### config.mk
export PLATFORM = asap7
export DESIGN_NAME = mem_stage_vlsu_flat
export DESIGN_NICKNAME = d
export VERILOG_FILES = /design/src/rtl/mem_stage_vlsu_if.sv /design/src/rtl/mem_stage_vlsu.sv /design/src/flat_wrapper.sv
export SDC_FILE = /design/constraint.sdc
export NUM_CORES = 1
export LEC_CHECK = 0
export BUFFER_PORTS_ARGS = -buffer_cell BUFx2_ASAP7_75t_R
export CORE_MARGIN = 1
export CORE_UTILIZATION = 50
export CORNER = BC
export DETAILED_ROUTE_END_ITERATION = 16
export GPL_TIMING_DRIVEN = 0
export PLACE_DENSITY = 0.78
export SLEW_MARGIN = 30
export SYNTH_ARGS = -nofsm -noshare
export SYNTH_HDL_FRONTEND = slang
export SYNTH_SLANG_ARGS = --single-unit
### constraint.sdc
# times in ps, capacitances in fF
create_clock -name clk -period 1700 [get_ports clk]
set_clock_uncertainty 15 [all_clocks]
set_input_delay 170 -clock clk [delete_from_list [all_inputs] [get_ports clk]]
set_output_delay 170 -clock clk [all_outputs]
set_load 1 [all_outputs]
### src/rtl/mem_stage_vlsu_if.sv
// Pipeline command/response and RAM beat signals of the vector load/store unit.
// The slave modport is the unit itself; the master modport is the pipeline plus the RAM.
interface mem_stage_vlsu_if #(
  parameter int VEC_W  = 192,
  parameter int WORD_W = 32,
  parameter int ADDR_W = 16
);
  logic              mem_read_in;
  logic              mem_write_in;
  logic [ADDR_W-1:0] addr_in;
  logic [VEC_W-1:0]  wdata_in;
  logic              stall_out;
  logic              done_out;
  logic [VEC_W-1:0]  ld_data_out;
  logic [ADDR_W-1:0] ram_addr;
  logic              ram_we;
  logic [WORD_W-1:0] ram_wdata;
  logic [WORD_W-1:0] ram_rdata;

  modport slave (
    input  mem_read_in, mem_write_in, addr_in, wdata_in, ram_rdata,
    output stall_out, done_out, ld_data_out, ram_addr, ram_we, ram_wdata
  );

  modport master (
    output mem_read_in, mem_write_in, addr_in, wdata_in, ram_rdata,
    input  stall_out, done_out, ld_data_out, ram_addr, ram_we, ram_wdata
  );
endinterface

### src/rtl/mem_stage_vlsu.sv
// Moves one VEC_W vector to/from a WORD_W synchronous RAM, one word per cycle; stores take
// BEATS+1 cycles to done, loads BEATS+1+RD_LAT. stall_out holds the pipeline until the done cycle.
module mem_stage_vlsu #(
  parameter int VEC_W  = 192,
  parameter int WORD_W = 32,
  parameter int ADDR_W = 16,
  parameter int RD_LAT = 1
) (
  input  logic clk,
  input  logic rst,
  mem_stage_vlsu_if.slave bus
);
  localparam int BEATS = VEC_W / WORD_W;
  localparam int CNT_W = $clog2(BEATS + 1);

  localparam logic [2:0] IDLE     = 3'd0;
  localparam logic [2:0] RD_ISSUE = 3'd1;
  localparam logic [2:0] RD_DRAIN = 3'd2;
  localparam logic [2:0] WR_ISSUE = 3'd3;
  localparam logic [2:0] DONE     = 3'd4;

  logic [2:0]        state;
  logic [ADDR_W-1:0] base_q;
  logic [VEC_W-1:0]  wdata_q;
  logic [VEC_W-1:0]  asm_q;
  logic [VEC_W-1:0]  asm_next;
  logic [VEC_W-1:0]  ld_q;
  logic [CNT_W-1:0]  issue_cnt;
  logic [CNT_W-1:0]  cap_cnt;
  logic [RD_LAT-1:0] rd_pipe;
  logic [ADDR_W-1:0] ram_addr_q;
  logic              ram_we_q;
  logic [WORD_W-1:0] ram_wdata_q;
  logic [ADDR_W-1:0] issue_addr;
  logic              issuing;
  logic              cap;

  assign issuing    = (state == RD_ISSUE);
  assign cap        = rd_pipe[RD_LAT-1];
  assign issue_addr = base_q + ADDR_W'(issue_cnt);

  // The final lane lands on the same edge that publishes the vector, so publish the merged value.
  always_comb begin
    asm_next = asm_q;
    if (cap) asm_next[int'(cap_cnt)*WORD_W +: WORD_W] = bus.ram_rdata;
  end

  always_ff @(posedge clk or posedge rst) begin
    if (rst) begin
      state       <= IDLE;
      base_q      <= '0;
      wdata_q     <= '0;
      asm_q       <= '0;
      ld_q        <= '0;
      issue_cnt   <= '0;
      cap_cnt     <= '0;
      rd_pipe     <= '0;
      ram_addr_q  <= '0;
      ram_we_q    <= 1'b0;
      ram_wdata_q <= '0;
    end else begin
      rd_pipe[0] <= issuing;
      for (int i = 1; i < RD_LAT; i++) rd_pipe[i] <= rd_pipe[i-1];
      if (cap) begin
        asm_q   <= asm_next;
        cap_cnt <= cap_cnt + 1'b1;
      end

      case (state)
        IDLE: begin
          if (bus.mem_write_in || bus.mem_read_in) begin
            base_q     <= bus.addr_in;
            wdata_q    <= bus.wdata_in;
            ram_addr_q <= bus.addr_in;
            issue_cnt  <= CNT_W'(1);
            cap_cnt    <= '0;
          end
          // Store wins when both commands are presented together.
          if (bus.mem_write_in) begin
            state       <= WR_ISSUE;
            ram_we_q    <= 1'b1;
            ram_wdata_q <= bus.wdata_in[WORD_W-1:0];
          end else if (bus.mem_read_in) begin
            state <= RD_ISSUE;
          end
        end

        WR_ISSUE: begin
          if (issue_cnt == CNT_W'(BEATS)) begin
            ram_we_q <= 1'b0;
            state    <= DONE;
          end else begin
            ram_addr_q  <= issue_addr;
            ram_wdata_q <= wdata_q[int'(issue_cnt)*WORD_W +: WORD_W];
            issue_cnt   <= issue_cnt + 1'b1;
          end
        end

        RD_ISSUE: begin
          if (issue_cnt == CNT_W'(BEATS)) begin
            state <= RD_DRAIN;
          end else begin
            ram_addr_q <= issue_addr;
            issue_cnt  <= issue_cnt + 1'b1;
          end
        end

        RD_DRAIN: begin
          if (cap && (cap_cnt == CNT_W'(BEATS - 1))) begin
            ld_q  <= asm_next;
            state <= DONE;
          end
        end

        DONE:    state <= IDLE;
        default: state <= IDLE;
      endcase
    end
  end

  assign bus.stall_out   = ~rst & ((state == IDLE) ? (bus.mem_read_in | bus.mem_write_in)
                                                   : (state != DONE));
  assign bus.done_out    = (state == DONE);
  assign bus.ld_data_out = ld_q;
  assign bus.ram_addr    = ram_addr_q;
  assign bus.ram_we      = ram_we_q;
  assign bus.ram_wdata   = ram_wdata_q;
endmodule

### src/flat_wrapper.sv
// flat-port wrapper written by rule: the top's interface ports become plain ports
module mem_stage_vlsu_flat 
#(
  parameter int VEC_W  = 192,
  parameter int WORD_W = 32,
  parameter int ADDR_W = 16,
  parameter int RD_LAT = 1
)
  (clk, rst, bus_mem_read_in, bus_mem_write_in, bus_addr_in, bus_wdata_in, bus_ram_rdata, bus_stall_out, bus_done_out, bus_ld_data_out, bus_ram_addr, bus_ram_we, bus_ram_wdata);
  mem_stage_vlsu_if #(.VEC_W(VEC_W), .WORD_W(WORD_W), .ADDR_W(ADDR_W)) bus_i ();
  input  logic clk;
  input  logic rst;
  input wire logic [$bits(bus_i.mem_read_in)-1:0] bus_mem_read_in;
  input wire logic [$bits(bus_i.mem_write_in)-1:0] bus_mem_write_in;
  input wire logic [$bits(bus_i.addr_in)-1:0] bus_addr_in;
  input wire logic [$bits(bus_i.wdata_in)-1:0] bus_wdata_in;
  input wire logic [$bits(bus_i.ram_rdata)-1:0] bus_ram_rdata;
  output wire logic [$bits(bus_i.stall_out)-1:0] bus_stall_out;
  output wire logic [$bits(bus_i.done_out)-1:0] bus_done_out;
  output wire logic [$bits(bus_i.ld_data_out)-1:0] bus_ld_data_out;
  output wire logic [$bits(bus_i.ram_addr)-1:0] bus_ram_addr;
  output wire logic [$bits(bus_i.ram_we)-1:0] bus_ram_we;
  output wire logic [$bits(bus_i.ram_wdata)-1:0] bus_ram_wdata;
  assign bus_i.mem_read_in = bus_mem_read_in;
  assign bus_i.mem_write_in = bus_mem_write_in;
  assign bus_i.addr_in = bus_addr_in;
  assign bus_i.wdata_in = bus_wdata_in;
  assign bus_i.ram_rdata = bus_ram_rdata;
  assign bus_stall_out = bus_i.stall_out;
  assign bus_done_out = bus_i.done_out;
  assign bus_ld_data_out = bus_i.ld_data_out;
  assign bus_ram_addr = bus_i.ram_addr;
  assign bus_ram_we = bus_i.ram_we;
  assign bus_ram_wdata = bus_i.ram_wdata;
  mem_stage_vlsu #(.VEC_W(VEC_W), .WORD_W(WORD_W), .ADDR_W(ADDR_W), .RD_LAT(RD_LAT)) u_core (.clk(clk), .rst(rst), .bus(bus_i));
endmodule
# Word level (Yosys, flattened, before mapping)
# Cells that the tools add are included.
# word_totals
regBits	651
inputBits	244
output_inout_bits	243
word_cells	72
# classes
n_addsub	4
eq_ne	15
shifts	3
muxes	24
bitwise	3
n_reduce_logical	12
# ops
cell	n
$bwmux 192	1
$mux 192	1
$shift 32x33->192 const A	1
$shiftx 192x9->32	1
$shiftx 32x33->192	1
$mux 32	2
$pmux 32 s2	1
$neg 8->33	1
$mux 16	2
$pmux 16 s2	1
$mux 3	10
$add 16x3->16	1
$pmux 3 s4	1
$eq 3x3->1 const B	3
$reduce_and 3->1	3
$ne 2x2->1 const B	4
$add 3x1->3 const B	2
$eq 3x2->1 const B	2
$ne 2x1->1 const B	3
$ne 3x3->1 const B	2
$pmux 3 s2	1
$reduce_and 2->1	2
$reduce_and 4->1	1
$reduce_bool 2->1	2
10 further kinds	12

# Logic depth before layout (Yosys ltp)
# Gate-level depths: netlist of run 1.
# logic_depth
ltp_word	4
ltp_mapped	8
depth_no_buf	6

# Worst setup path before layout of run 1
# OpenSTA, ideal clock, no wires.
# synth_path
kind	input to output
from	input bus_mem_write_in
to	output bus_stall_out
arrival_ps	283.3
required_ps	1515.0
slack_ps	1231.7
cell_stages	6
path_buffers	2
cell_sequence	NOR2x1 -> OR4x1 -> BUFx2 -> BUFx2 -> AND3x1 -> NOR2x1
# synth_between
elab_chain_len	3
# synth_rtl
item	line	rtl
start: declaration	flat_wrapper.sv:14	input wire logic [$bits(bus_i.mem_write_in)-1:0] bus_mem_write_in;
$or 1x1->1	mem_stage_vlsu.sv:121	assign bus.stall_out = ~rst & ((state == IDLE) ? (bus.mem_read_in | bus.mem_write_in)
$mux 1	mem_stage_vlsu.sv:121	
$and 1x1->1	mem_stage_vlsu.sv:121	
end: declaration	flat_wrapper.sv:18	output wire logic [$bits(bus_i.stall_out)-1:0] bus_stall_out;
# Every way passes these cells.

# Worst setup path in the final report of run 1
# Same ends and word-level chain as after synthesis.

==> impl_metrics.json, run 1 <==
{
  "min-delay-start": "u_core.asm_q[98]",
  "wl_per_cell_um": 2.65,
  "synth_seq_cells": 619,
  "max-vdd-ir-drop_v": 0.00186,
  "worstPathMaxFanout": 10,
  "place_congestion": 0.619,
  "setup_viol": 0,
  "p_per_area_mw_per_mm2": 5340,
  "drt_iter0_drc": 802,
  "ctsHoldBuffers": 0,
  "clock.fmax_mhz": 1860,
  "tns_ps": 0,
  "grt_usage_pct": 13.5,
  "antenna_cells": 0,
  "min_path_type": "reg -> reg",
  "clk_path_buf_depth": 3,
  "rsz0062_at_grt": "false",
  "cts_resized": 0,
  "min_to": "u_core.asm_q[98]",
  "dieArea_um2": 950,
  "dp.cells": 4078,
  "relSlewSlack_pct": 76.8,
  "start_util_pct": 50.4,
  "first_pass_iters": 4,
  "p_leak_nw": 248,
  "clkTransAtPathRegs_ps": 16,
  "clock_latency_ps": 84,
  "status": "completed",
  "syn_to_final_growth_pct": 21.5,
  "cap_viol_max_count": 0,
  "grt_pass1_vias": 27000,
  "grt_pass1_wl_um": 16100,
  "std_cell_rows": 106,
  "critPathKind": "in -> out",
  "cts_setup_buffers": 0,
  "post-route-min-period_ps": 538,
  "netlist_area_um2": 415,
  "io_pins": 487,
  "start_kind": "input pin",
  "port_buffers": 486,
  "finalPower_mw": 2.70,
  "period_share_pct": 31.7,
  "root_buffer": "BUFx8",
  "ys_types": 31,
  "vias_per_cell": 7.42,
  "cts_inserted_buffers": 31,
  "slew_viol_final": 0,
  "gr-total-overflow": 0,
  "syn_avg_cell_area_um2": 0.154,
  "routed_wl_um": 11000,
  "hold_viol": 0,
  "layout_commonest_cell": "BUFx2",
  "core-area_um2": 824,
  "layout-drive-gt1-share_pct": 34.3,
  "synth_seq_area_share_pct": 56.5,
  "cts_htree_levels": 1,
  "cts_tree": "built",
  "syn_inst": 2692,
  "die_x_um": 30.8,
  "synth-main-ff-cell": "DFFASRHQNx1",
  "reg2reg_to": "u_core.bus.ram_addr[2]",
  "rr_worst_depth": 8,
  "end_kind": "output pin",
  "r2r_start": "u_core.issue_cnt[1]",
  "tightest_slew_ps": 74.4,
  "final_core_util_pct": 61.2,
  "dp_hpwl_um": 8610,
  "final_cell_mix": "683 x BUFx2, 619 x DFFASRHQNx1, 619 x TIEHIx1, 404 x OA21x2, 362 x AO21x1",
  "drc": 0,
  "die_h_um": 30.8,
  "fin_nets": 4090,
  "grt_max_degree": 46,
  "yosys_warnings": 1,
  "worstPathArrival_ps": 353,
  "vias": 30700,
  "cp.required_ps": 1515,
  "fin_cells": 4136,
  "hold_depth": 1,
  "synthArstFlopShare_pct": 100,
  "clock-sinks": 619,
  "r2r_slack_ps": 1401,
  "ant_nets": 0
}
==> worst max-delay path, cell delays in order <==
cell    delay, ps
BUFx2          17
NOR2x1         13
OR4x1          34
BUFx2          30
BUFx2          36
AND3x1         25
NOR2x1          8
BUFx2          14
==> logic make-up after synthesis <==
family                   after synthesis  share of synthesized area (%)
other                                  1                         0.0105
XOR/XNOR                              13                          0.502
buffers and inverters                520                           6.92
AND/OR/NAND/NOR                      545                           11.5
AO/OA/AOI/OAI                        993                           24.5
adder cells (fa/ha/maj)                1                         0.0492
flip-flops                           619                           56.5
==> layer usage <==
layer	track usage, %	wire [µm]	vias to the layer above
M7	0	0	-
M6	0	6	0
M5	3.69	498	4
M4	4.44	1800	365
M3	27.5	5320	2841
M2	31.0	3330	16900
M1	-	-	10500
==> cell type report <==
class	count	area (µm²)
buffer	202	14.8
clock buffer	45	12.5
clock inverter	13	1.37
fill	4281	319
inverter	318	13.9
multi-input combinational	1552	152
sequential	619	235
tap	266	7.76
tie	619	27.1
timing repair buffer	502	40.6
==> synthesized netlist by cell type (35+ instances only) <==
master	instances	area, µm²
INVx1	318	13.9
OR2x2	98	8.57
OAI21x1	102	11.9
OA21x2	404	41.2
DFFASRHQNx1	619	235
OA211x2	35	4.08
AO22x1	41	5.38
AO21x1	362	31.7
AO221x1	37	5.39
OR3x1	40	3.50
NOR2x1	135	11.8
BUFx2	196	14.3
NAND2x1	209	18.3
AND3x1	42	3.67
==> through the flow <==
stage                     worst slack [ps]  cell area (µm²)  hold slack, ps
final                                 1162              504            21.3
after CTS                             1163              504            21.4
after global placement               -34.2              485            21.0
after floorplan                        321              442            20.2
after global routing                  1158              504            22.3
after detailed placement              1163              491            21.3
==> worst max path at each step <==
stage	start	to	slack [ps]	cells after the start
after floorplan	rst	u_core.asm_q[0]	321	1
after global placement	rst	u_core.bus.ld_data_out[108]	-34	2
after detailed placement	bus_mem_write_in	bus_stall_out	1163	8
after CTS	bus_mem_write_in	bus_stall_out	1163	8
after global routing	bus_mem_write_in	bus_stall_out	1158	8
final	bus_mem_write_in	bus_stall_out	1162	8
==> registers in the layout, indices dropped and copies added, names as in the netlist <==
register and cells:
u_core.bus.ram_we 1, u_core.cap 1, u_core.asm_q 160, u_core.state 3, u_core.issue_cnt 3, u_core.wdata_q 192
u_core.bus.ram_addr 16, u_core.cap_cnt 3, u_core.bus.ram_wdata 32, u_core.bus.ld_data_out 192, u_core.base_q 16
==> where the power goes <==
group          switching, mW  internal [mW]  leakage, nW
Sequential             0.133          0.869         69.6
Clock                  0.195          0.216         13.3
Combinational          0.634          0.647          165
No activity file was read; power rests on OpenSTA's default activity.
==> run 2: changes to the inputs <==
- ABC_AREA: default -> 1
- PLACE_DENSITY: 0.78 -> 0.77
- clock period: 1700 -> 502 ps (I/O delays scaled with it)
==> run 2 against run 1 <==
Compared with the run above: sequential power grew to 3.7 times the previous value; sequential share of layout area is 4.5 points lower; die area is 7.6% higher; critical path type is now reg -> out; worst setup slack worse by 1000 ps; utilization is 4.8 points higher; clock power grew to 3.5 times the previous value; wire length is 14% higher; sequential cell count is 31 higher; critical endpoint unchanged; largest cell class unchanged; highest routed layer unchanged; first-iteration DRC count is 29% higher.
==> impl_metrics.json, run 2 <==
{
  "core-area_um2": 889,
  "crit_start": "u_core.state[0]",
  "wl_per_cell_um": 2.39,
  "cap_viol_max_count": 0,
  "hold_viol": 0,
  "comb_power_share_pct": 49.1,
  "root_buffer": "BUFx8",
  "tightest_slew_ps": 252,
  "slew_viol_final": 0,
  "cts_tree": "built",
  "grt_usage_pct": 14.5,
  "cts_inserted_buffers": 35,
  "status": "completed",
  "ys_types": 35,
  "die_h_um": 32.0,
  "synth_seq_cells": 650,
  "final_cell_mix": "1,269 x BUFx2, 650 x DFFASRHQNx1, 650 x TIEHIx1, 574 x INVx1, 553 x AO21x1",
  "grtUsagem3_pct": 31.2,
  "place_congestion": 0.598,
  "netlist_area_um2": 449,
  "cts_resized": 0,
  "dp.cells": 4502,
  "dieArea_mm2": 0.00102,
  "gr-total-overflow": 0,
  "synth_commonest_cells": "650 x DFFASRHQNx1, 575 x INVx1, 553 x AO21x1, 538 x NOR2x1, 118 x NAND2x1",
  "routed_wl_um": 12500,
  "place_area_um2": 523,
  "syn_to_final_growth_pct": 30.7,
  "yosys_warnings": 1,
  "cp.required_ps": 437,
  "clock-sinks": 650,
  "yosysMostFrequentCell": "DFFASRHQNx1",
  "fin_area_um2": 587,
  "period_share_pct": 73.4,
  "finalPower_mw": 10.1,
  "rsz0062_at_grt": "false",
  "fin_nets": 5182,
  "whs_ps": 1.87,
  "n_fill_cell": 4203,
  "cts_htree_levels": 2,
  "setup_viol": 0,
  "pwr-share-clk_pct": 14.4,
  "vias": 35900,
  "synthArstFlopShare_pct": 100,
  "grt_pass1_wl_um": 18800,
  "seq_area_um2": 246,
  "p_int_mw": 6.26,
  "r2r_start": "u_core.cap_cnt[1]",
  "p_per_area_mw_per_mm2": 17200,
  "end_kind": "output pin",
  "r2r_slack_ps": 233,
  "p_sw_share_pct": 37.9,
  "vias_per_cell": 6.85,
  "dp_hpwl_um": 8760,
  "busiest_layer": "M3",
  "drt_iter0_drc": 1037,
  "grt_pass1_vias": 33000,
  "syn_avg_cell_area_um2": 0.146,
  "yosys.area.top_type": "DFFASRHQNx1",
  "start_kind": "flip-flop",
  "grt_max_degree": 111,
  "relSlewSlack_pct": 21.3,
  "drc": 0,
  "clock.fmax_mhz": 2710,
  "p_sw_mw": 3.83,
  "synth-main-ff-cell": "DFFASRHQNx1",
  "die_x_um": 32.0,
  "port_buffers": 486,
  "yosysTopAreaCellShare_pct": 54.9,
  "std_cell_rows": 110,
  "clk_path_buf_depth": 3,
  "p_leak_nw": 280,
  "start_util_pct": 50.5,
  "max-vdd-ir-drop_v": 0.00587,
  "multi_input_area_um2": 157,
  "syn_inst": 3085,
  "layout_commonest_cell": "BUFx2",
  "layout-drive-gt1-share_pct": 33.7,
  "use_m2_pct": 31.1,
  "worstPathMaxFanout": 10,
  "post-route-min-period_ps": 369,
  "synth_seq_area_share_pct": 54.9,
  "io_pins": 487,
  "antenna_cells": 0,
  "min_path_type": "in -> async",
  "synth_area_leaders": "DFFASRHQNx1 55%, AO21x1 11%, NOR2x1 10%, INVx1 5.6%, NAND2x1 2.3%",
  "p_seq_share_pct": 36.6,
  "worstPathArrival_ps": 304,
  "use_m4_pct": 5.31,
  "critPathKind": "reg -> out",
  "first_pass_iters": 4,
  "fin_cells": 5238,
  "ant_nets": 0,
  "clock_latency_ps": 75,
  "clkTransAtPathRegs_ps": 14
}
run 2: power groups by stage:
stage | Clock [mW] | Sequential [mW] | Combinational (mW)
after floorplan | 0 | 3.69 | 3.50
after global placement | 0 | 3.75 | 4.29
after detailed placement | 0 | 3.71 | 4.34
after CTS | 1.45 | 3.67 | 4.85
after global routing | 1.50 | 3.72 | 5.14
final | 1.45 | 3.69 | 4.95
run 2: final timing paths:
path / depth (start not counted) / to
setup / recovery: 7 / bus_stall_out
hold / removal: 4 / u_core.base_q[8]
setup reg to reg: 10 / u_core.bus.ld_data_out[100]
hold reg to reg: 1 / u_core.bus.ram_we
max in group asynchronous: 6 / u_core.asm_q[17]
min in group clk: 3 / u_core.asm_q[164]
run 2: worst max-delay path: stages (launching register included):
cell         delay [ps]
DFFASRHQNx1          55
AND3x4               30
INVx1                11
NOR2x2               20
INVx1                43
BUFx2                37
AOI21x1              10
BUFx2                15
run 2: area by class of cell:
type                       instances  share of cell area [%]
buffer                           186                    3.14
sequential                       650                    42.0
multi-input combinational       1646                    26.8
clock inverter                     9                   0.181
tie                              650                    4.84
tap                              276                    1.37
clock buffer                      53                    2.28
timing repair buffer            1166                    14.8
inverter                         602                    4.59
run 2: timing repair:
action | CTS | global route
endpoints found under the hold margin | 502 | 0
setup endpoints to repair | 0 | 0
setup buffers | 0 | 0
hold buffers | 673 | 0
run 2: cells by family (layout without fill, tap and decap cells):
kind of cell	after synthesis	in the layout	share of synthesized area (%)
AO/OA/AOI/OAI	901	901	20.0
buffers and inverters	788	2016	10.1
AND/OR/NAND/NOR	740	740	14.9
flip-flops	650	650	54.9
XOR/XNOR	4	4	0.143
adder cells (fa/ha/maj)	1	1	0.0455
other	1	650	0.00974
run 2: through the flow:
step / utilization (%) / TNS [ps] / worst slack [ps]
6_report: 66.1 / 0 / 133
5_1_grt: 66.1 / 0 / 122
4_1_cts: 66.0 / 0 / 134
3_5_place_dp: 58.9 / 0 / 215
3_3_place_gp: 58.6 / -72774 / -182
2_1_floorplan: - / 0 / 22.8
run 2: metal layers:
metal  routed length (µm)  share of wire [%]  vias up
M3                   6430                 51     3372
M2                   3630                 29    19400
M7                      0                  0        -
M5                    444                3.5       12
M6                     18               0.14        0
M4                   2000                 16      410
M1                      -                  -    12700
==> run 3: changes to the inputs <==
- PLACE_DENSITY: 0.77 -> 0.8
- clock period: 502 -> 300 ps (I/O delays scaled with it)
==> run 3 against run 2 <==
Compared with the run above: sequential cell count unchanged; largest power group unchanged; utilization up 3.4 points; clock-buffer cell count is 1 higher; wire length rose by 20%; hold slack lost 0.48 ps; clock power is 74% higher; via count grew 12%; critical endpoint unchanged; critical path depth down 1; global-route usage grew 1.5 points; sequential share of layout area down 2.0 points.
==> impl_metrics.json, run 3 (synthesis gave the netlist of run 2 again) <==
{
  "status": "completed",
  "core-area_um2": 889,
  "fin_nets": 5563,
  "critPathBufInv": 3,
  "max_stage_delay_ps": 53,
  "clk_path_buf_depth": 3,
  "cts_inserted_buffers": 35,
  "vias_per_cell": 7.13,
  "fin_ws_ps": 11.3,
  "start_kind": "flip-flop",
  "worstPathArrival_ps": 244,
  "period_share_pct": 96.2,
  "slew_viol_final": 0,
  "syn_to_final_growth_pct": 37.3,
  "wl_per_cell_um": 2.68,
  "grt_pass1_vias": 35100,
  "grt_pass1_wl_um": 20600,
  "die_h_um": 32.0,
  "critPathKind": "reg -> out",
  "antenna_cells": 0,
  "whs_ps": 1.39,
  "final_cell_mix": "1,636 x BUFx2, 650 x DFFASRHQNx1, 650 x TIEHIx1, 573 x INVx1, 553 x AO21x1",
  "p_leak_nw": 300,
  "clkTransAtPathRegs_ps": 18,
  "grt_usage_pct": 16.0,
  "io_pins": 487,
  "first_pass_iters": 6,
  "final_core_util_pct": 69.4,
  "worstPathCellList": "AND3x4 > INVx1 > NOR2x2 > INVx4 > AOI21x1 > BUFx2",
  "post-route-min-period_ps": 289,
  "port_buffers": 486,
  "vias": 40100,
  "drc": 0,
  "relSlewSlack_pct": 13.6,
  "ant_nets": 0,
  "hold_viol": 0,
  "worst_path_dominant_cell_family": "flip-flops",
  "routed_wl_um": 15100,
  "clock.fmax_mhz": 3460,
  "layout_commonest_cell": "BUFx2",
  "die_x_um": 32.0,
  "drt_iter0_drc": 1219,
  "cap_viol_max_count": 0,
  "cts_htree_levels": 2,
  "place_congestion": 0.591,
  "cp_slowest_cell": "DFFASRHQNx1",
  "dp_hpwl_um": 8700,
  "layout-drive-gt1-share_pct": 38.5,
  "place_ws_ps": 37.6,
  "min_path_type": "in -> reg",
  "root_buffer": "BUFx8",
  "dieArea_mm2": 0.00102,
  "gr-total-overflow": 0,
  "cp.required_ps": 255,
  "setup_viol": 0,
  "end_kind": "output pin",
  "std_cell_rows": 110,
  "worstPathMaxFanout": 19,
  "clock_latency_ps": 73,
  "start_util_pct": 50.5,
  "tightest_slew_ps": 276,
  "grt_max_degree": 116,
  "p_per_area_mw_per_mm2": 28600,
  "max-vdd-ir-drop_v": 0.0107,
  "clock-sinks": 650,
  "cts_tree": "built"
}
-- run 3: changes by cell type in the layout (fill, tap and decap cells not counted), moves of 2 or more --
| cell | previous run | this run |
|---|---|---|
| BUFx16f | 38 | 43 |
| BUFx2 | 1269 | 1636 |
| BUFx3 | 44 | 49 |
| BUFx12 | 3 | 8 |
| INVx3 | 6 | 8 |
-- run 3: repair_timing --
item                                    CTS  global route
gates cloned                              0             0
setup buffers                             0             5
resized for setup                         2             1
hold endpoints to repair                756           116
hold buffers                            914           131
endpoints found under the setup margin    1             1
-- run 3: cell type report --
| cell class | count | area [µm²] |
|---|---|---|
| fillers | 3535 | 272 |
| flip-flops and latches | 650 | 246 |
| multi-input cells | 1646 | 157 |
| repair buffers | 1548 | 116 |
| tie cells | 650 | 28.4 |
| inverters | 602 | 27.2 |
| plain buffers | 185 | 18.4 |
| clock buffers | 54 | 14.3 |
| well taps | 276 | 8.05 |
| clock inverters | 8 | 0.671 |
-- run 3: per-stage QoR --
stage / power (mW) / cells / TNS [ps] / area [µm²]
after floorplan: 12.0 / 3734 / 0 / 478
after global placement: 13.4 / 4496 / -58723 / 521
after detailed placement: 13.5 / 4502 / 0 / 523
after CTS: 17.0 / 5477 / 0 / 605
after global routing: 17.9 / 5619 / -0.0706 / 617
final: 17.6 / 5619 / 0 / 617
-- run 3: worst paths after layout --
| kind | from | to | slack (ps) | cells past startpoint |
|---|---|---|---|---|
| worst max-delay path | u_core.state[2] | bus_stall_out | 11 | 6 |
| worst max register to register | u_core.cap_cnt[1] | u_core.bus.ld_data_out[58] | 31 | 9 |
| worst min register to register | u_core.bus.ram_we | u_core.bus.ram_we | 24 | 1 |
| max in group asynchronous | rst | u_core.wdata_q[169] | 76 | 10 |
| worst min-delay path | bus_wdata_in[154] | u_core.wdata_q[154] | 1 | 6 |
| min in group asynchronous | rst | u_core.bus.ram_addr[10] | 17 | 7 |
-- run 3: worst reg2reg max path, delay by kind of cell, from the launching register on --
family,cells,stage delay (ps)
buffers and inverters,5,99
DFF,1,65
AOI/OAI and AO/OA,1,32
and+or+nand+nor,3,42
-- run 3: metal layers --
metal,global-route usage (%),routed length [µm],up-vias
M1,-,-,13400
M2,33.1,3820,20800
M3,34.9,7640,4938
M4,5.73,2650,850
M5,4.29,903,50
M6,0,34,4
M7,0,8,-
-- run 3: report_power, final --
group          leakage (nW)  internal (mW)  switching, mW
clock network          14.6           1.35           1.18
registers              73.7           5.27          0.965
logic                   211           4.15           4.70
total                   300           10.8           6.84
